This design was run with modified .lib files in place of the original ASAP7 PDK's. Gate delays, capacitances and power were changed (see the excerpt below), so these are not the results of the original ASAP7. The PDK's .lef, .gds and wire RC files are unchanged.

`src/rtl/io_arb_pkg.sv`:
```
// Shared types and constants for the board I/O arbiter: FSM states, register
// addresses and the per-access command payload.
package io_arb_pkg;

    typedef enum logic [1:0] {
        IDLE  = 2'd0,
        GRANT = 2'd1,
        ACK   = 2'd2
    } arb_state_e;

    localparam logic [1:0] ADDR_LEDG = 2'd0;
    localparam logic [1:0] ADDR_HEX  = 2'd1;
    localparam logic [1:0] ADDR_SW   = 2'd2;
    localparam logic [1:0] ADDR_BTN  = 2'd3;

    localparam int unsigned LEDG_W = 10;
    localparam int unsigned HEX_W  = 16;
    localparam int unsigned SW_W   = 10;
    localparam int unsigned BTN_W  = 2;

    typedef struct packed {
        logic       we;
        logic [1:0] addr;
    } io_cmd_t;

endpackage

```
`src/rtl/io_arbiter_if.sv`:
```
// Per-core request/grant bus between the processor cores and io_arbiter.
// With IO_ARB_LOCK_EN defined the bus carries a per-core lock vector.
interface io_arbiter_if #(
    parameter int unsigned NCORES = 4,
    parameter int unsigned DW     = 16
);
    logic [NCORES-1:0]          req;
    logic [NCORES-1:0]          we;
    logic [NCORES-1:0][1:0]     addr;
    logic [NCORES-1:0][DW-1:0]  wdata;
    logic [NCORES-1:0]          gnt;
    logic [NCORES-1:0]          ack;
    logic [DW-1:0]              rdata;
`ifdef IO_ARB_LOCK_EN
    logic [NCORES-1:0]          lock;

    modport master (output req, we, addr, wdata, lock, input gnt, ack, rdata);
    modport slave  (input req, we, addr, wdata, lock, output gnt, ack, rdata);
`else
    modport master (output req, we, addr, wdata, input gnt, ack, rdata);
    modport slave  (input req, we, addr, wdata, output gnt, ack, rdata);
`endif
endinterface

```
`src/rtl/io_rr_picker.sv`:
```
// Combinational round-robin picker: first requester at or after ptr wins.
module io_rr_picker #(
    parameter  int unsigned N  = 4,
    localparam int unsigned PW = (N > 1) ? $clog2(N) : 1
) (
    input  logic [N-1:0]  req,
    input  logic [PW-1:0] ptr,
    output logic [N-1:0]  gnt_c
);
    logic [PW-1:0] idx;
    logic          found;

    always_comb begin
        gnt_c = '0;
        found = 1'b0;
        idx   = '0;
        for (int unsigned k = 0; k < N; k++) begin
            idx = PW'((32'(ptr) + k) % N);
            if (!found && req[idx]) begin
                gnt_c[idx] = 1'b1;
                found      = 1'b1;
            end
        end
    end

endmodule

```
`src/rtl/io_arbiter.sv`:
```
// Round-robin arbiter giving NCORES cores access to the board LEDs, hex display,
// switches and buttons. Optional macro IO_ARB_LOCK_EN enables locked back-to-back access.
module io_arbiter
    import io_arb_pkg::*;
#(
    parameter int unsigned NCORES = 4,
    parameter int unsigned DW     = 16
) (
    input  logic              CLOCK_50,
    input  logic              nReset,
    io_arbiter_if.slave       bus,
    input  logic [SW_W-1:0]   SW,
    input  logic [BTN_W-1:0]  Buttons,
    output logic [LEDG_W-1:0] LEDG,
    output logic [HEX_W-1:0]  hex_value
);
    localparam int unsigned PW = (NCORES > 1) ? $clog2(NCORES) : 1;

    arb_state_e         state, state_nxt;
    logic [NCORES-1:0]  gnt_r, gnt_nxt, ack_r, ack_nxt, pick_c;
    logic [DW-1:0]      rdata_r, rdata_nxt, rd_c, wdata_c;
    logic [PW-1:0]      ptr, ptr_nxt, pick_idx, sel_idx;
    logic [LEDG_W-1:0]  ledg_nxt;
    logic [HEX_W-1:0]   hex_nxt;
    logic [SW_W-1:0]    sw_s1, sw_s2;
    logic [BTN_W-1:0]   btn_s1, btn_s2, btn_s3, pending, btn_rise_c;
    logic               btn_clr_c;
    io_cmd_t            cmd_c;

    io_rr_picker #(.N(NCORES)) u_picker (
        .req   (bus.req),
        .ptr   (ptr),
        .gnt_c (pick_c)
    );

    assign bus.gnt   = gnt_r;
    assign bus.ack   = ack_r;
    assign bus.rdata = rdata_r;

    // One-hot to index for the fresh pick and for the core currently granted
    always_comb begin
        pick_idx = '0;
        sel_idx  = '0;
        for (int unsigned i = 0; i < NCORES; i++) begin
            if (pick_c[i]) pick_idx = PW'(i);
            if (gnt_r[i])  sel_idx  = PW'(i);
        end
    end

    assign cmd_c   = {bus.we[sel_idx], bus.addr[sel_idx]};
    assign wdata_c = bus.wdata[sel_idx];

    always_comb begin
        rd_c = '0;
        case (cmd_c.addr)
            ADDR_LEDG: rd_c = DW'(LEDG);
            ADDR_HEX:  rd_c = DW'(hex_value);
            ADDR_SW:   rd_c = DW'(sw_s2);
            default:   rd_c = DW'(pending);
        endcase
    end

    // Button edges are detected on the synchronised copy; a fresh edge beats a clearing read
    assign btn_rise_c = btn_s2 & ~btn_s3;

    always_ff @(posedge CLOCK_50 or negedge nReset) begin
        if (!nReset) begin
            sw_s1   <= '0;
            sw_s2   <= '0;
            btn_s1  <= '0;
            btn_s2  <= '0;
            btn_s3  <= '0;
            pending <= '0;
        end else begin
            sw_s1   <= SW;
            sw_s2   <= sw_s1;
            btn_s1  <= Buttons;
            btn_s2  <= btn_s1;
            btn_s3  <= btn_s2;
            pending <= (btn_clr_c ? '0 : pending) | btn_rise_c;
        end
    end

    always_ff @(posedge CLOCK_50 or negedge nReset) begin
        if (!nReset) begin
            state     <= IDLE;
            gnt_r     <= '0;
            ack_r     <= '0;
            rdata_r   <= '0;
            ptr       <= '0;
            LEDG      <= '0;
            hex_value <= '0;
        end else begin
            state     <= state_nxt;
            gnt_r     <= gnt_nxt;
            ack_r     <= ack_nxt;
            rdata_r   <= rdata_nxt;
            ptr       <= ptr_nxt;
            LEDG      <= ledg_nxt;
            hex_value <= hex_nxt;
        end
    end

    always_comb begin
        state_nxt = state;
        case (state)
            IDLE:    if (|bus.req) state_nxt = GRANT;
            GRANT:   state_nxt = ACK;
            ACK: begin
                state_nxt = IDLE;
`ifdef IO_ARB_LOCK_EN
                if (|(bus.lock & ack_r)) state_nxt = GRANT;
`endif
            end
            default: state_nxt = IDLE;
        endcase
    end

    // The access itself happens on the GRANT->ACK edge
    always_comb begin
        gnt_nxt   = '0;
        ack_nxt   = '0;
        rdata_nxt = '0;
        ptr_nxt   = ptr;
        ledg_nxt  = LEDG;
        hex_nxt   = hex_value;
        btn_clr_c = 1'b0;
        case (state)
            IDLE: begin
                if (|bus.req) begin
                    gnt_nxt = pick_c;
                    ptr_nxt = (pick_idx == PW'(NCORES - 1)) ? '0 : pick_idx + 1'b1;
                end
            end
            GRANT: begin
                ack_nxt   = gnt_r;
                rdata_nxt = rd_c;
                if (cmd_c.we) begin
                    if (cmd_c.addr == ADDR_LEDG)     ledg_nxt = wdata_c[LEDG_W-1:0];
                    else if (cmd_c.addr == ADDR_HEX) hex_nxt  = wdata_c[HEX_W-1:0];
                end else if (cmd_c.addr == ADDR_BTN) begin
                    btn_clr_c = 1'b1;
                end
            end
            ACK: begin
`ifdef IO_ARB_LOCK_EN
                if (|(bus.lock & ack_r)) gnt_nxt = ack_r;
`endif
            end
            default: ;
        endcase
    end

endmodule

```
`src/flat_wrapper.sv`:
```
// flat-port wrapper written by rule: the top's interface ports become plain ports
module io_arbiter_flat import io_arb_pkg::*;
#(
    parameter int unsigned NCORES = 4,
    parameter int unsigned DW     = 16
)
  (CLOCK_50, nReset, SW, Buttons, LEDG, hex_value, bus_req, bus_we, bus_addr, bus_wdata, bus_gnt, bus_ack, bus_rdata);
  io_arbiter_if #(.NCORES(NCORES), .DW(DW)) bus_i ();
  input  logic CLOCK_50;
  input  logic nReset;
  input  logic [SW_W-1:0] SW;
  input  logic [BTN_W-1:0] Buttons;
  output logic [LEDG_W-1:0] LEDG;
  output logic [HEX_W-1:0] hex_value;
  input wire logic [$bits(bus_i.req)-1:0] bus_req;
  input wire logic [$bits(bus_i.we)-1:0] bus_we;
  input wire logic [$bits(bus_i.addr)-1:0] bus_addr;
  input wire logic [$bits(bus_i.wdata)-1:0] bus_wdata;
  output wire logic [$bits(bus_i.gnt)-1:0] bus_gnt;
  output wire logic [$bits(bus_i.ack)-1:0] bus_ack;
  output wire logic [$bits(bus_i.rdata)-1:0] bus_rdata;
  assign bus_i.req = bus_req;
  assign bus_i.we = bus_we;
  assign bus_i.addr = bus_addr;
  assign bus_i.wdata = bus_wdata;
  assign bus_gnt = bus_i.gnt;
  assign bus_ack = bus_i.ack;
  assign bus_rdata = bus_i.rdata;
  io_arbiter #(.NCORES(NCORES), .DW(DW)) u_core (.CLOCK_50(CLOCK_50), .nReset(nReset), .bus(bus_i), .SW(SW), .Buttons(Buttons), .LEDG(LEDG), .hex_value(hex_value));
endmodule
```
`config.mk`:
```
export PLATFORM = asap7
export DESIGN_NAME = io_arbiter_flat
export DESIGN_NICKNAME = d
export VERILOG_FILES = /design/src/rtl/io_arb_pkg.sv /design/src/rtl/io_arbiter_if.sv /design/src/rtl/io_rr_picker.sv /design/src/rtl/io_arbiter.sv /design/src/flat_wrapper.sv
export SDC_FILE = /design/constraint.sdc
export NUM_CORES = 1
export LEC_CHECK = 0
export ABC_AREA = 1
export BC_NLDM_LIB_FILES = /design/modified/asap7sc7p5t_AO_RVT_FF_nldm_211120.lib /design/modified/asap7sc7p5t_INVBUF_RVT_FF_nldm_220122.lib /design/modified/asap7sc7p5t_OA_RVT_FF_nldm_211120.lib /design/modified/asap7sc7p5t_SIMPLE_RVT_FF_nldm_211120.lib /design/modified/asap7sc7p5t_SEQ_RVT_FF_nldm_220123.lib
export BUFFER_PORTS_ARGS = -buffer_cell BUFx2_ASAP7_75t_R
export CORE_MARGIN = 1
export CORE_UTILIZATION = 55
export CORNER = BC
export CTS_CLUSTER_SIZE = 14
export DETAILED_ROUTE_END_ITERATION = 8
export GPL_TIMING_DRIVEN = 1
export HOLD_SLACK_MARGIN = 5.0
export PLACE_DENSITY_LB_ADDON = 0.25
export SLEW_MARGIN = 10
export SYNTH_ARGS = -nofsm -noshare
export SYNTH_HDL_FRONTEND = slang
export SYNTH_SLANG_ARGS = --single-unit
```
`constraint.sdc`:
```
# times in ps, capacitances in fF
create_clock -name CLOCK_50 -period 540 [get_ports CLOCK_50]
set_input_delay 27 -clock CLOCK_50 [delete_from_list [all_inputs] [get_ports CLOCK_50]]
set_output_delay 27 -clock CLOCK_50 [all_outputs]
set_load 10 [all_outputs]
```
`asap7_excerpts/config.mk`:
```
# From asap7/config.mk (excerpt)
# A value set with ?= is a default, which the design's own settings replace.
export DONT_USE_CELLS          = *x1p*_ASAP7* *xp*_ASAP7*
export DONT_USE_CELLS          += SDF* ICG*
export MIN_ROUTING_LAYER       ?= M2
export MIN_CLK_ROUTING_LAYER   ?= M4
export MAX_ROUTING_LAYER       ?= M7
```
`asap7_excerpts/tech.lef`:
```
# From asap7/lef/asap7_tech_1x_201209.lef (excerpt)
LAYER M1
  TYPE ROUTING ;
  DIRECTION VERTICAL ;
  PITCH 0.036 ;
  WIDTH 0.018 ;
END M1
LAYER M2
  TYPE ROUTING ;
  DIRECTION HORIZONTAL ;
  WIDTH 0.018 ;
  PITCH 0.045 0.036 ;
END M2
LAYER M3
  TYPE ROUTING ;
  DIRECTION VERTICAL ;
  PITCH 0.036 ;
  WIDTH 0.018 ;
END M3
LAYER M4
  TYPE ROUTING ;
  DIRECTION HORIZONTAL ;
  PITCH 0.048 ;
  WIDTH 0.024 ;
END M4
LAYER M5
  TYPE ROUTING ;
  DIRECTION VERTICAL ;
  PITCH 0.048 ;
  WIDTH 0.024 ;
END M5
LAYER M6
  TYPE ROUTING ;
  DIRECTION HORIZONTAL ;
  PITCH 0.064 ;
  WIDTH 0.032 ;
END M6
LAYER M7
  TYPE ROUTING ;
  DIRECTION VERTICAL ;
  PITCH 0.064 ;
  WIDTH 0.032 ;
  TYPE ROUTING ;
  DIRECTION VERTICAL ;
END M7
# From asap7/lef/asap7sc7p5t_28_R_1x_220121a.lef (excerpt)
SITE asap7sc7p5t
  CLASS CORE ;
  SIZE 0.054 BY 0.270 ;
END asap7sc7p5t
```
`asap7_excerpts/setRC.tcl`:
```
# From asap7/setRC.tcl (excerpt)
# Resistance in kohm and capacitance in fF, per um of wire. Final timing uses extracted values instead.
set_layer_rc -layer M2 -resistance 4.62311E-02 -capacitance 1.84542E-01
set_layer_rc -layer M3 -resistance 3.63251E-02 -capacitance 1.53955E-01
set_layer_rc -layer M4 -resistance 2.03083E-02 -capacitance 1.89434E-01
set_layer_rc -layer M5 -resistance 1.93005E-02 -capacitance 1.71593E-01
set_layer_rc -layer M6 -resistance 1.18619E-02 -capacitance 1.76146E-01
set_layer_rc -layer M7 -resistance 1.25311E-02 -capacitance 1.47030E-01
set_wire_rc -signal -resistance 3.23151E-02 -capacitance 1.73323E-01
set_wire_rc -clock -resistance 5.13971E-02 -capacitance 1.44549E-01
```
`asap7_excerpts/modified/cells.lib`:
```
/* modified .lib (not the original values) */
/* Excerpt of the modified library that the flow read. It holds, for a selection of cell families,
   the type with the most instances after synthesis of the first run. It also covers part of the
   worst setup path after synthesis of the first run. Delay tables are given for some arcs of that
   path, cut to the rows and columns near its slews and loads. The other tables are samples, cut to
   their first index points. All files have the units and conditions of the first. Other cells,
   attributes and tables are omitted. */
/* /design/modified/asap7sc7p5t_AO_RVT_FF_nldm_211120.lib (modified) */
library (asap7sc7p5t_AO_RVT_FF_nldm_211120) {
  delay_model : table_lookup;
  capacitive_load_unit (1,ff);
  leakage_power_unit : "1pW";
  time_unit : "1ps";
  voltage_unit : "1V";
  nom_voltage : 0.77;
  lu_table_template (delay_template_7x7_x1) {
    variable_1 : input_net_transition;
    variable_2 : total_output_net_capacitance;
  }
  cell (AO21x1_ASAP7_75t_R) {
    area : 0.08748;
    leakage_power () {
      value : 85.2957;
    }
    pin (Y) {
      direction : output;
      function : "(A1 * A2) + (B)";
      timing () {
        related_pin : "A1";
        timing_sense : positive_unate;
        timing_type : combinational;
        cell_rise (delay_template_7x7_x1) {
          index_1 ("5, 10");
          index_2 ("0.72, 1.44");
          values ( \
            "15.8741, 18.8025", \
            "17.0044, 19.9376" \
          );
        }
      }
    }
    pin (A1) {
      direction : input;
      capacitance : 0.582808;
    }
    pin (A2) {
      direction : input;
      capacitance : 0.596123;
    }
    pin (B) {
      direction : input;
      capacitance : 0.596395;
    }
  }
}
/* /design/modified/asap7sc7p5t_INVBUF_RVT_FF_nldm_220122.lib (modified) */
library (asap7sc7p5t_INVBUF_RVT_FF_nldm_211120) {
  lu_table_template (delay_template_7x7_x1) {
    variable_1 : input_net_transition;
    variable_2 : total_output_net_capacitance;
  }
  cell (BUFx12f_ASAP7_75t_R) {
    area : 0.26244;
    pin (Y) {
      direction : output;
      function : "A";
      timing () {
        related_pin : "A";
        timing_sense : positive_unate;
        timing_type : combinational;
        cell_rise (delay_template_7x7_x1) {
          index_1 ("10, 20, 40");
          index_2 ("5.76, 11.52, 23.04, 46.08");
          values ( \
            "20.3339, 23.1725, 28.087, 37.0451", \
            "24.1408, 27.0122, 31.9475, 40.9255", \
            "29.3581, 32.2772, 37.2957, 46.3393" \
          );
        }
      }
    }
    pin (A) {
      direction : input;
      capacitance : 2.18547;
    }
  }
  cell (BUFx2_ASAP7_75t_R) {
    area : 0.0729;
    leakage_power () {
      value : 77.411;
    }
    pin (Y) {
      direction : output;
      function : "A";
    }
    pin (A) {
      direction : input;
      capacitance : 0.484715;
    }
  }
  cell (INVx1_ASAP7_75t_R) {
    area : 0.04374;
    leakage_power () {
      value : 33.2685;
    }
    pin (Y) {
      direction : output;
      function : "!A";
      timing () {
        related_pin : "A";
        timing_sense : negative_unate;
        timing_type : combinational;
        cell_rise (delay_template_7x7_x1) {
          index_1 ("10, 20, 40, 80, 160");
          index_2 ("5.76, 11.52, 23.04");
          values ( \
            "17.9671, 31.3899, 58.1893", \
            "21.0733, 34.4534, 61.1903", \
            "27.2417, 40.8338, 67.6776", \
            "36.6709, 53.1272, 80.0657", \
            "49.7506, 71.7312, 104.678" \
          );
        }
      }
    }
    pin (A) {
      direction : input;
      capacitance : 0.64953;
    }
  }
}
/* /design/modified/asap7sc7p5t_OA_RVT_FF_nldm_211120.lib (modified) */
library (asap7sc7p5t_OA_RVT_FF_nldm_211120) {
  lu_table_template (delay_template_7x7_x1) {
    variable_1 : input_net_transition;
    variable_2 : total_output_net_capacitance;
  }
  cell (OA21x2_ASAP7_75t_R) {
    area : 0.10206;
    leakage_power () {
      value : 78.1394;
    }
    pin (Y) {
      direction : output;
      function : "(A1 * B) + (A2 * B)";
      timing () {
        related_pin : "A1";
        timing_sense : positive_unate;
        timing_type : combinational;
        cell_rise (delay_template_7x7_x1) {
          index_1 ("5, 10");
          index_2 ("1.44, 2.88, 5.76");
          values ( \
            "19.2517, 22.3666, 27.7022", \
            "21.0506, 24.1662, 29.4976" \
          );
        }
      }
    }
    pin (A1) {
      direction : input;
      capacitance : 0.593623;
    }
    pin (A2) {
      direction : input;
      capacitance : 0.62255;
    }
    pin (B) {
      direction : input;
      capacitance : 0.610868;
    }
  }
}
/* /design/modified/asap7sc7p5t_SIMPLE_RVT_FF_nldm_211120.lib (modified) */
library (asap7sc7p5t_SIMPLE_RVT_FF_nldm_250407) {
  lu_table_template (delay_template_7x7) {
    variable_1 : input_net_transition;
    variable_2 : total_output_net_capacitance;
  }
  power_lut_template (power_template_7x7) {
    variable_1 : input_transition_time;
    variable_2 : total_output_net_capacitance;
  }
  cell (AND2x2_ASAP7_75t_R) {
    area : 0.08748;
    cell_leakage_power : 61.231;
    leakage_power () {
      value : 61.231;
    }
    pin (Y) {
      direction : output;
      function : "(A * B)";
    }
    pin (A) {
      direction : input;
      capacitance : 0.576838;
    }
    pin (B) {
      direction : input;
      capacitance : 0.588551;
    }
  }
  cell (AND2x4_ASAP7_75t_R) {
    area : 0.1458;
    pin (Y) {
      direction : output;
      function : "(A * B)";
      timing () {
        related_pin : "B";
        timing_sense : positive_unate;
        timing_type : combinational;
        cell_rise (delay_template_7x7) {
          index_1 ("10, 20, 40");
          index_2 ("5.76, 11.52");
          values ( \
            "21.2381, 26.3305", \
            "24.2977, 29.3885", \
            "28.2933, 33.4739" \
          );
        }
      }
    }
    pin (A) {
      direction : input;
      capacitance : 1.15086;
    }
    pin (B) {
      direction : input;
      capacitance : 1.10905;
    }
  }
  cell (NAND2x1_ASAP7_75t_R) {
    area : 0.08748;
    cell_leakage_power : 52.5764;
    leakage_power () {
      value : 52.5764;
    }
    pin (Y) {
      direction : output;
      function : "(!A) + (!B)";
      internal_power () {
        related_pin : "B";
        rise_power (power_template_7x7) {
          index_1 ("5, 10, 20");
          index_2 ("0.72, 1.44");
          values ( \
            "0.414387, 0.453059", \
            "0.377946, 0.411498", \
            "0.365062, 0.385134" \
          );
        }
      }
    }
    pin (A) {
      direction : input;
      capacitance : 0.992662;
    }
    pin (B) {
      direction : input;
      capacitance : 0.994106;
    }
  }
  cell (NAND2x2_ASAP7_75t_R) {
    area : 0.1458;
    pin (Y) {
      direction : output;
      function : "(!A) + (!B)";
      timing () {
        related_pin : "A";
        timing_sense : negative_unate;
        timing_type : combinational;
        cell_fall (delay_template_7x7) {
          index_1 ("5, 10, 20, 40");
          index_2 ("1.44, 2.88");
          values ( \
            "6.71535, 8.51687", \
            "7.70172, 9.70708", \
            "8.99047, 11.3058", \
            "10.5252, 13.4764" \
          );
        }
      }
    }
    pin (A) {
      direction : input;
      capacitance : 1.93116;
    }
    pin (B) {
      direction : input;
      capacitance : 2.04402;
    }
  }
  cell (NOR2x1_ASAP7_75t_R) {
    area : 0.08748;
    cell_leakage_power : 30.2761;
    leakage_power () {
      value : 30.2761;
    }
    pin (Y) {
      direction : output;
      function : "(!A * !B)";
      timing () {
        related_pin : "A";
        timing_sense : negative_unate;
        timing_type : combinational;
        cell_fall (delay_template_7x7) {
          index_1 ("40, 80");
          index_2 ("2.88, 5.76, 11.52");
          values ( \
            "24.2497, 33.2639, 48.4085", \
            "31.632, 43.4586, 62.0702" \
          );
        }
      }
      internal_power () {
        related_pin : "B";
        rise_power (power_template_7x7) {
          index_1 ("5, 10");
          index_2 ("0.72, 1.44");
          values ( \
            "0.932443, 0.953992", \
            "0.908485, 0.926355" \
          );
        }
      }
    }
    pin (A) {
      direction : input;
      capacitance : 1.08944;
    }
    pin (B) {
      direction : input;
      capacitance : 1.10419;
    }
  }
  cell (OR2x2_ASAP7_75t_R) {
    area : 0.08748;
    cell_leakage_power : 106.799;
    leakage_power () {
      value : 106.799;
    }
    pin (Y) {
      direction : output;
      function : "(A) + (B)";
      timing () {
        related_pin : "A";
        timing_sense : positive_unate;
        timing_type : combinational;
        cell_rise (delay_template_7x7) {
          index_1 ("5, 10");
          index_2 ("1.44, 2.88");
          values ( \
            "13.4267, 15.6407", \
            "14.8937, 17.102" \
          );
        }
      }
    }
    pin (A) {
      direction : input;
      capacitance : 0.57986;
    }
    pin (B) {
      direction : input;
      capacitance : 0.577762;
    }
  }
  cell (TIEHIx1_ASAP7_75t_R) {
    area : 0.04374;
    cell_leakage_power : 0.968628;
    leakage_power () {
      value : 0.968628;
    }
    pin (H) {
      direction : output;
      function : "1";
    }
  }
}
/* /design/modified/asap7sc7p5t_SEQ_RVT_FF_nldm_220123.lib (modified) */
library (asap7sc7p5t_SEQ_RVT_FF_nldm_220123) {
  lu_table_template (delay_template_7x7) {
    variable_1 : input_net_transition;
    variable_2 : total_output_net_capacitance;
  }
  power_lut_template (passive_power_template_7x1) {
    variable_1 : input_transition_time;
  }
  cell (DFFASRHQNx1_ASAP7_75t_R) {
    area : 0.37908;
    leakage_power () {
      value : 150.63;
    }
    pin (QN) {
      direction : output;
      function : "IQN";
      timing () {
        related_pin : "CLK";
        timing_sense : non_unate;
        timing_type : rising_edge;
        cell_fall (delay_template_7x7) {
          index_1 ("5, 10");
          index_2 ("2.88, 5.76");
          values ( \
            "53.7701, 64.8484", \
            "55.5387, 66.6136" \
          );
        }
      }
    }
    pin (CLK) {
      direction : input;
      capacitance : 0.452837;
      internal_power () {
        when : "(!D * !RESETN * !SETN * !QN)";
        rise_power (passive_power_template_7x1) {
          index_1 ("5, 10, 20");
          values ( \
            "0.337845, 0.332957, 0.328222" \
          );
        }
      }
    }
    pin (D) {
      direction : input;
      capacitance : 0.561086;
    }
    pin (RESETN) {
      direction : input;
      capacitance : 0.722618;
    }
    pin (SETN) {
      direction : input;
      capacitance : 1.04801;
    }
    ff (IQN,IQNN) {
      clear : "!SETN";
      clocked_on : "CLK";
      next_state : "!D";
      preset : "!RESETN";
    }
  }
}
```
The following results are with the modified .lib, not the original.
* The excerpt's cells in the synthesized netlist of the first run
** Cells by type
- INVx1 :: count 86, area of all instances 3.762 µm²
- DFFASRHQNx1 :: count 82, area of all instances 31.085 µm²
- NAND2x1 :: count 64, area of all instances 5.599 µm²
- NOR2x1 :: count 60, area of all instances 5.249 µm²
- AO21x1 :: count 49, area of all instances 4.287 µm²
- OA21x2 :: count 28, area of all instances 2.858 µm²
- AND2x2 :: count 17, area of all instances 1.487 µm²
- OR2x2 :: count 11, area of all instances 0.962 µm²
- BUFx2 :: count 11, area of all instances 0.802 µm²
- NAND2x2 :: count 9, area of all instances 1.312 µm²
- BUFx12f :: count 2, area of all instances 0.525 µm²
- AND2x4 :: count 2, area of all instances 0.292 µm²
- TIEHIx1 :: count 1, area of all instances 0.044 µm²
- types not in the excerpt (17) :: count 99, area of all instances 12.233 µm²
- all cells :: count 521, area of all instances 70.494 µm²

* Cell delays on the worst setup path before layout of the first run
No wires, ideal clock.
** Launch
- Path type :: register to register
- Clock arrival at the launching flip-flop :: 0.0 ps
** Arcs
- DFFASRHQNx1 :: timing arc CLK to QN, transitions rise to fall, input slew 0.0 ps, fanout 5, load 3.58 fF, cell delay 54.7 ps, arrival at the output 54.7 ps
- INVx1 :: timing arc A to Y, transitions fall to rise, input slew 34.7 ps, fanout 4, load 12.31 fF, cell delay 41.0 ps, arrival at the output 95.7 ps
- NOR2x1 :: timing arc B to Y, transitions rise to fall, input slew 68.2 ps, fanout 10, load 7.09 fF, cell delay 42.6 ps, arrival at the output 138.3 ps
- INVx1 :: timing arc A to Y, transitions fall to rise, input slew 56.6 ps, fanout 9, load 6.39 fF, cell delay 32.8 ps, arrival at the output 171.1 ps
- NOR2x1 :: timing arc A to Y, transitions rise to fall, input slew 43.6 ps, fanout 2, load 3.99 fF, cell delay 28.5 ps, arrival at the output 199.6 ps
- NOR3x2 :: timing arc A to Y, transitions fall to rise, input slew 34.4 ps, fanout 10, load 6.96 fF, cell delay 24.3 ps, arrival at the output 223.9 ps
- AND2x4 :: timing arc B to Y, transitions rise to rise, input slew 35.7 ps, fanout 7, load 8.14 fF, cell delay 29.6 ps, arrival at the output 253.4 ps
- BUFx12f :: timing arc A to Y, transitions rise to rise, input slew 19.6 ps, fanout 10, load 13.87 fF, cell delay 27.9 ps, arrival at the output 281.3 ps
- NAND2x2 :: timing arc A to Y, transitions rise to fall, input slew 18.4 ps, fanout 1, load 2.04 fF, cell delay 9.7 ps, arrival at the output 291.0 ps
- NAND2x2 :: timing arc B to Y, transitions fall to rise, input slew 14.5 ps, fanout 1, load 0.56 fF, cell delay 8.9 ps, arrival at the output 299.9 ps
** End of the path
- Data arrival time :: 299.9 ps
- Required time :: 522.7 ps
- Setup slack :: 222.8 ps

The following results are with the modified .lib, not the original.
==> qor.yml, run 1 <==
status:
  status: "completed"
detailed_routing:
  drt_iter0_markers: 88
  drt-total-wl_mm: 1.48
  drcViolationCount: 0
  antenna_left: 0
  wl_per_cell_um: 1.69
  vias: 5296
  wl_m4_um: 175
  drt_first_pass_iters: 4
  wl_m3_um: 732
  wl_m2_um: 485
  vias_per_cell: 6.05
floorplanning:
  die-area_um2: 177
  rows: 41
  dieHeight_um: 13.3
  dieWidth_um: 13.3
  fp.coreArea_um2: 125
  ios: 144
  start_util_pct: 56.4
power:
  power_density_nw_per_um2: 21100
  p_total_mw: 1.90
  vdd_drop_max_mv: 10.6
  power.leakage_nw: 34.3
worst_setup_path:
  path_class: "register to register"
  worstPathCellList: "INVx1 > NOR2x1 > INVx1 > OAI21x1 > NOR2x2 > AND2x4 > NAND2x1 > NAND2x1"
  cp_slowest_cell: "OAI21x1"
  cp-end-kind: "register"
  cpPeakStageDelay_ps: 91
  critPathMaxFanout: 23
  worstPathArrival_ps: 508
  crit_required_ps: 609
  start_kind: "register"
final_layout:
  area_delta_synth_final_pct: 27.7
  final_common_cell: "BUFx2"
  fillers: 670
  final_area_um2: 90.0
  nNetsFinal: 882
  drive_gt1_share_pct: 36.3
  diodes: 0
  final_cell_mix: "BUFx2, INVx1, DFFASRHQNx1, TIEHIx1, NAND2x1"
timing:
  finalMaxSlewViolations: 0
  tightest_slew_ps: 254
  setup_viol: 0
  period_share_pct: 81.3
  finalClockSkew_ps: 3.76
  relSlewSlack_pct: 20.6
  tns_ps: 0
  rsz0062_at_grt: "no"
  max_freq_mhz: 2280
  finalHoldViolations: 0
  fin_crit_ps: 439
placement:
  place_area_um2: 84.6
  gp_congestion: 0.552
  io_buffers: 143
  dp_hpwl_mm: 1.15
yosys:
  yosys_register_bits: 82
  ys_seq_area_share_pct: 44.1
  synth_area_per_cell_um2: 0.135
  synth_area_um2: 70.5
  ys_async_sr_fraction_pct: 100
  ys_warn_count: 1
  ys.flop_type: "DFFASRHQNx1"
  syn_inst: 521
  ys_types: 30
clock_tree:
  clk_latency_ps: 74
  cts_buffers: 9
  root_buffer: "BUFx4"
  cts_tree: "built"
  cts_hold_buf: 50
  clockBufferDepth: 2
  clk_pin_slew_ps: 26
  htree_levels: 3
  cts_setup_buffers: 0
  cts_resized: 0
  cts_sinks: 82
global_route:
  grtUsageTotal_pct: 10.5
  overflow: 0
  grt_pass1_vias: 5220
  grt_max_degree: 56
  grt_pass1_wl_mm: 2.40
hold_path:
  hp-class: "input pin to async pin"
run:
  cap_violations: 0
per-stage QoR:
stage / util (%) / cells / setup WS [ps] / hold slack (ps)
after floorplan: - / 602 / 223 / 7.56
after global placement: 67.7 / 806 / 119 / 32.4
after detailed placement: 67.7 / 806 / 108 / 32.4
after CTS: 71.9 / 872 / 104 / 5.03
after global routing: 72.0 / 875 / 84.7 / 5.57
final: 72.0 / 875 / 101 / 3.64
synthesized netlist by cell type, types with 3 or more instances:
cell type | count | area (um^2)
BUFx6f | 3 | 0.437
AO21x1 | 49 | 4.29
AOI22x1 | 6 | 0.875
OR2x2 | 11 | 0.962
AND2x2 | 17 | 1.49
BUFx3 | 7 | 0.612
OA21x2 | 28 | 2.86
NAND2x2 | 9 | 1.31
NOR2x1 | 60 | 5.25
NOR3x1 | 14 | 2.25
AND3x1 | 10 | 0.875
NAND2x1 | 64 | 5.60
DFFASRHQNx1 | 82 | 31.1
AOI21x1 | 27 | 3.15
INVx1 | 86 | 3.76
BUFx2 | 11 | 0.802
NAND3x1 | 4 | 0.642
OAI21x1 | 15 | 1.75
state kept, by name, summed over array words and instances (netlist names):
signal / count
u_core.sw_s1: 10
u_core.ptr: 2
u_core.pending: 2
u_core.btn_s2: 2
u_core.bus.rdata: 16
u_core.sw_s2: 10
u_core.bus.ack: 4
u_core.btn_s3: 2
u_core.LEDG: 10
u_core.hex_value: 16
u_core.state: 2
u_core.btn_s1: 2
u_core.bus.gnt: 4
worst max-delay path: cells and delay by family (launching register included):
family | cells | cell delay [ps]
AOI/OAI and AO/OA | 1 | 91
buffers and inverters | 2 | 66
DFF | 1 | 89
and+or+nand+nor | 5 | 182
cell type report:
class	count	area, um^2	share of cell area [%]
clock buffers	14	1.41	1.57
clock inverters	2	0.117	0.130
inverters	88	3.89	4.33
multi-input cells	325	32.9	36.5
flip-flops and latches	82	31.1	34.5
well taps	82	2.39	2.66
tie cells	82	3.59	3.99
repair buffers	200	14.6	16.3
final timing paths:
check                                                  from                              end  slack, ps  cells past startpoint
min in group CLOCK_50                         bus_wdata[25]  u_core.hex_value[9]$_DFFE_PN0P_          9                      5
worst max-delay path            u_core.bus.gnt[3]$_DFF_PN0_  u_core.hex_value[4]$_DFFE_PN0P_        101                      8
worst min-delay path                                 nReset       u_core.LEDG[7]$_DFFE_PN0P_          4                      1
max in group asynchronous                            nReset        u_core.sw_s2[5]$_DFF_PN0_        402                      2
worst min register to register   u_core.btn_s1[1]$_DFF_PN0_       u_core.btn_s2[1]$_DFF_PN0_         32                      1
worst max register to register  u_core.bus.gnt[3]$_DFF_PN0_  u_core.hex_value[4]$_DFFE_PN0P_        101                      8
logic make-up after synthesis:
group           share of synthesized area [%]
buf+inv                                  9.22
flops                                    44.1
other cells                            0.0620
compound gates                           18.9
simple gates                             27.7
routing by layer:
metal  vias to the layer above  GRT usage [%]  share of wire [%]
M1                        2073              -                  -
M2                        2776           21.8                 33
M3                         359           21.6                 50
M4                          88           4.32                 12
M5                           0           4.29                5.8
M6                           0              0                  0
M7                           -              0                  0
report_power, final:
group          switching (mW)  leakage (nW)  internal, mW
Combinational           0.778          25.9         0.610
Clock                  0.0682         0.986        0.0818
Sequential             0.0656          7.38         0.299
(Power assumes the default switching activity.)
==> run 2: changes to the inputs <==
--- a/config.mk
+++ b/config.mk
@@ -5,11 +5,11 @@
 export SDC_FILE = /design/constraint.sdc
 export NUM_CORES = 1
 export LEC_CHECK = 0
-export ABC_AREA = 1
+export ABC_AREA = 0
 export BC_NLDM_LIB_FILES = /design/modified/asap7sc7p5t_AO_RVT_FF_nldm_211120.lib /design/modified/asap7sc7p5t_INVBUF_RVT_FF_nldm_220122.lib /design/modified/asap7sc7p5t_OA_RVT_FF_nldm_211120.lib /design/modified/asap7sc7p5t_SIMPLE_RVT_FF_nldm_211120.lib /design/modified/asap7sc7p5t_SEQ_RVT_FF_nldm_220123.lib
 export BUFFER_PORTS_ARGS = -buffer_cell BUFx2_ASAP7_75t_R
 export CORE_MARGIN = 1
-export CORE_UTILIZATION = 55
+export CORE_UTILIZATION = 48
 export CORNER = BC
 export CTS_CLUSTER_SIZE = 14
 export DETAILED_ROUTE_END_ITERATION = 8
==> constraint.sdc (replaced) <==
# times in ps, capacitances in fF
create_clock -name CLOCK_50 -period 400 [get_ports CLOCK_50]
set_input_delay 20 -clock CLOCK_50 [delete_from_list [all_inputs] [get_ports CLOCK_50]]
set_output_delay 20 -clock CLOCK_50 [all_outputs]
set_load 10 [all_outputs]
The following results are with the modified .lib, not the original.
==> run 2 against run 1 <==
Compared with the run above: die area decreased by 1.0%; critical path depth decreased by 3; global-route usage decreased by 0.77 points; combinational power decreased by 33%; synthesized cell count decreased by 19%; sequential cell count unchanged; register-to-register slack got worse by 48 ps; highest routed layer unchanged.
==> qor.yml, run 2 <==
floorplanning:
  dieWidth_um: 13.3  # -0.50%
  die-area_um2: 176  # -1.0%
  dieHeight_um: 13.3  # -0.50%
  start_util_pct: 49.1  # -7.3 points
  rows: 41  # unchanged
  ios: 144  # unchanged
  fp.coreArea_um2: 124  # -0.96%
timing:
  tightest_slew_ps: 256  # +2.17 ps
  tns_ps: 0  # unchanged
  max_freq_mhz: 2880  # +27%
  period_share_pct: 86.7  # +5.4 points
  relSlewSlack_pct: 19.9  # -0.68 points
  setup_viol: 0  # unchanged
  setup_ws_ps: 53.1  # -48.0 ps
  fin_crit_ps: 347  # -92.0 ps
  finalClockSkew_ps: 3.44  # -0.315 ps
  finalMaxSlewViolations: 0  # unchanged
  rsz0062_at_grt: "no"
  finalHoldViolations: 0  # unchanged
clock_tree:
  htree_levels: 3  # unchanged
  cts_sinks: 82  # unchanged
  cts_tree: "built"
  clk_pin_slew_ps: 24  # -2 ps
  cts_buffers: 9  # unchanged
  clockBufferDepth: 2  # unchanged
  clk_latency_ps: 72  # about the same
  root_buffer: "BUFx4"
placement:
  pre_cts_ws_ps: 61.8  # -46.0 ps
  io_buffers: 143  # unchanged
  place_area_um2: 74.1  # -12%
  dp_hpwl_mm: 1.05  # -8.2%
  gp_congestion: 0.552  # about the same
detailed_routing:
  vias_per_cell: 6.31  # +4.3%
  drt_iter0_markers: 159  # +81%
  vias: 4875  # -7.9%
  topRoutingLayerUsed: "M5"
  wl_m3_um: 693  # -5.3%
  drt_first_pass_iters: 4  # unchanged
  wl_m2_um: 447  # -7.8%
  drcViolationCount: 0  # unchanged
  wl_m4_um: 150  # -14%
  antenna_left: 0  # unchanged
  wl_per_cell_um: 1.80  # +6.3%
  drt-total-wl_mm: 1.39  # -6.2%
yosys:
  synth_area_um2: 60.8  # -14%
  ys.flop_type: "DFFASRHQNx1"
  ys_seq_area_share_pct: 51.1  # +7.0 points
  ys_async_sr_fraction_pct: 100  # unchanged
  ys_warn_count: 1  # unchanged
  syn_inst: 422  # -19%
  synth_area_per_cell_um2: 0.144  # +6.5%
  yosys_register_bits: 82  # unchanged
  yosysMostFrequentCell: "INVx1"
  ys_types: 30  # unchanged
  synth_common_cells: "INVx1, DFFASRHQNx1, AOI21x1, AND4x1"
  yosys.area.top_type: "DFFASRHQNx1"
  synth_top_area_share_pct: 51.1  # +7.0 points
  synth_area_leaders: "DFFASRHQNx1, INVx1, AOI21x1, AND4x1, AO221x1"
power:
  vdd_drop_max_mv: 9.90  # -6.5%
  power.leakage_nw: 30.2  # -12%
  power_density_nw_per_um2: 19800  # -6.6%
  p_total_mw: 1.57  # -17%
final_layout:
  final_area_um2: 79.6  # -12%
  fin_util_pct: 64.3  # -7.7 points
  area_delta_synth_final_pct: 30.9
  final_cell_mix: "BUFx2, INVx1, DFFASRHQNx1, TIEHIx1, AOI21x1"
  diodes: 0  # unchanged
  nNetsFinal: 781  # -11%
  drive_gt1_share_pct: 38.4  # +2.1 points
  final_common_cell: "BUFx2"
global_route:
  overflow: 0  # unchanged
  grt_max_degree: 83  # +48%
  grt_pass1_vias: 4694  # -10%
  grtUsageTotal_pct: 9.77  # -0.77 points
  grt_pass1_wl_mm: 2.20  # -8.3%
worst_setup_path:
  path_class: "register to register"
  worstPathArrival_ps: 404  # -104 ps
  crit_required_ps: 457  # -152 ps
  critPathMaxFanout: 29  # +26%
  cp-end-kind: "register"
  start_kind: "register"
status:
  status: "completed"
hold_path:
  hp-class: "input pin to register"
run:
  cap_violations: 0  # unchanged
==> run 2: kinds of logic after synthesis <==
logic type	count (synthesis)	share of synthesized area, %
and+or+nand+nor	100	15.4
AOI/OAI and AO/OA	104	20.4
DFF	82	51.1
other	1	0.0719
buffers and inverters	135	13.0
==> run 2: critical path, stage by stage, from the launching register on <==
cell	delay, ps
DFFASRHQNx1	89
INVx1	44
AOI21x1	58
OA21x2	73
AND3x2	40
OA21x2	23
==> run 2: where the power goes <==
| part | switching (mW) | internal [mW] | total (mW) | leakage [nW] |
|---|---|---|---|---|
| clock | 0.0896 | 0.0848 | 0.174 | 0.798 |
| combinational | 0.537 | 0.396 | 0.933 | 21.9 |
| sequential | 0.0762 | 0.388 | 0.464 | 7.53 |
==> run 2: area by class of cell <==
class / instances / area (um^2)
tap: 82 / 2.39
fill: 679 / 44.2
multi-input combinational: 204 / 21.8
timing repair buffer: 204 / 14.9
tie: 82 / 3.59
clock buffer: 10 / 0.991
inverter: 104 / 4.56
sequential: 82 / 31.1
clock inverter: 4 / 0.248
==> run 2: timing repair <==
item / 4_1_cts / 5_1_grt
endpoints found under the hold margin: 78 / 0
hold buffers: 58 / 0
setup buffers: 0 / 0
gates resized for setup: 0 / 0
==> run 2: layer usage <==
| metal | track usage [%] | vias up |
|---|---|---|
| M7 | 0 | - |
| M4 | 3.19 | 97 |
| M5 | 5.06 | 0 |
| M3 | 20.0 | 363 |
| M2 | 20.0 | 2566 |
| M1 | - | 1849 |
| M6 | 0 | 0 |
==> run 2: final timing paths <==
path / startpoint / endpoint / slack [ps] / cells after the start
max in group asynchronous: nReset / u_core.bus.ack[0]$_DFF_PN0_ / 334 / 2
worst min-delay path: bus_wdata[61] / u_core.hex_value[13]$_DFFE_PN0P_ / 10 / 4
worst max register to register: u_core.bus.gnt[3]$_DFF_PN0_ / u_core.hex_value[12]$_DFFE_PN0P_ / 53 / 5
worst min register to register: u_core.sw_s1[5]$_DFF_PN0_ / u_core.sw_s2[5]$_DFF_PN0_ / 32 / 1
worst max-delay path: u_core.bus.gnt[3]$_DFF_PN0_ / u_core.hex_value[12]$_DFFE_PN0P_ / 53 / 5
min in group asynchronous: nReset / u_core.sw_s2[8]$_DFF_PN0_ / 13 / 2
==> run 2: per-stage QoR <==
step	std cells	hold WS, ps
after floorplan	503	0.561
after detailed placement	700	25.4
after global placement	700	25.3
final	772	9.71
after global routing	772	6.13
after CTS	772	7.94
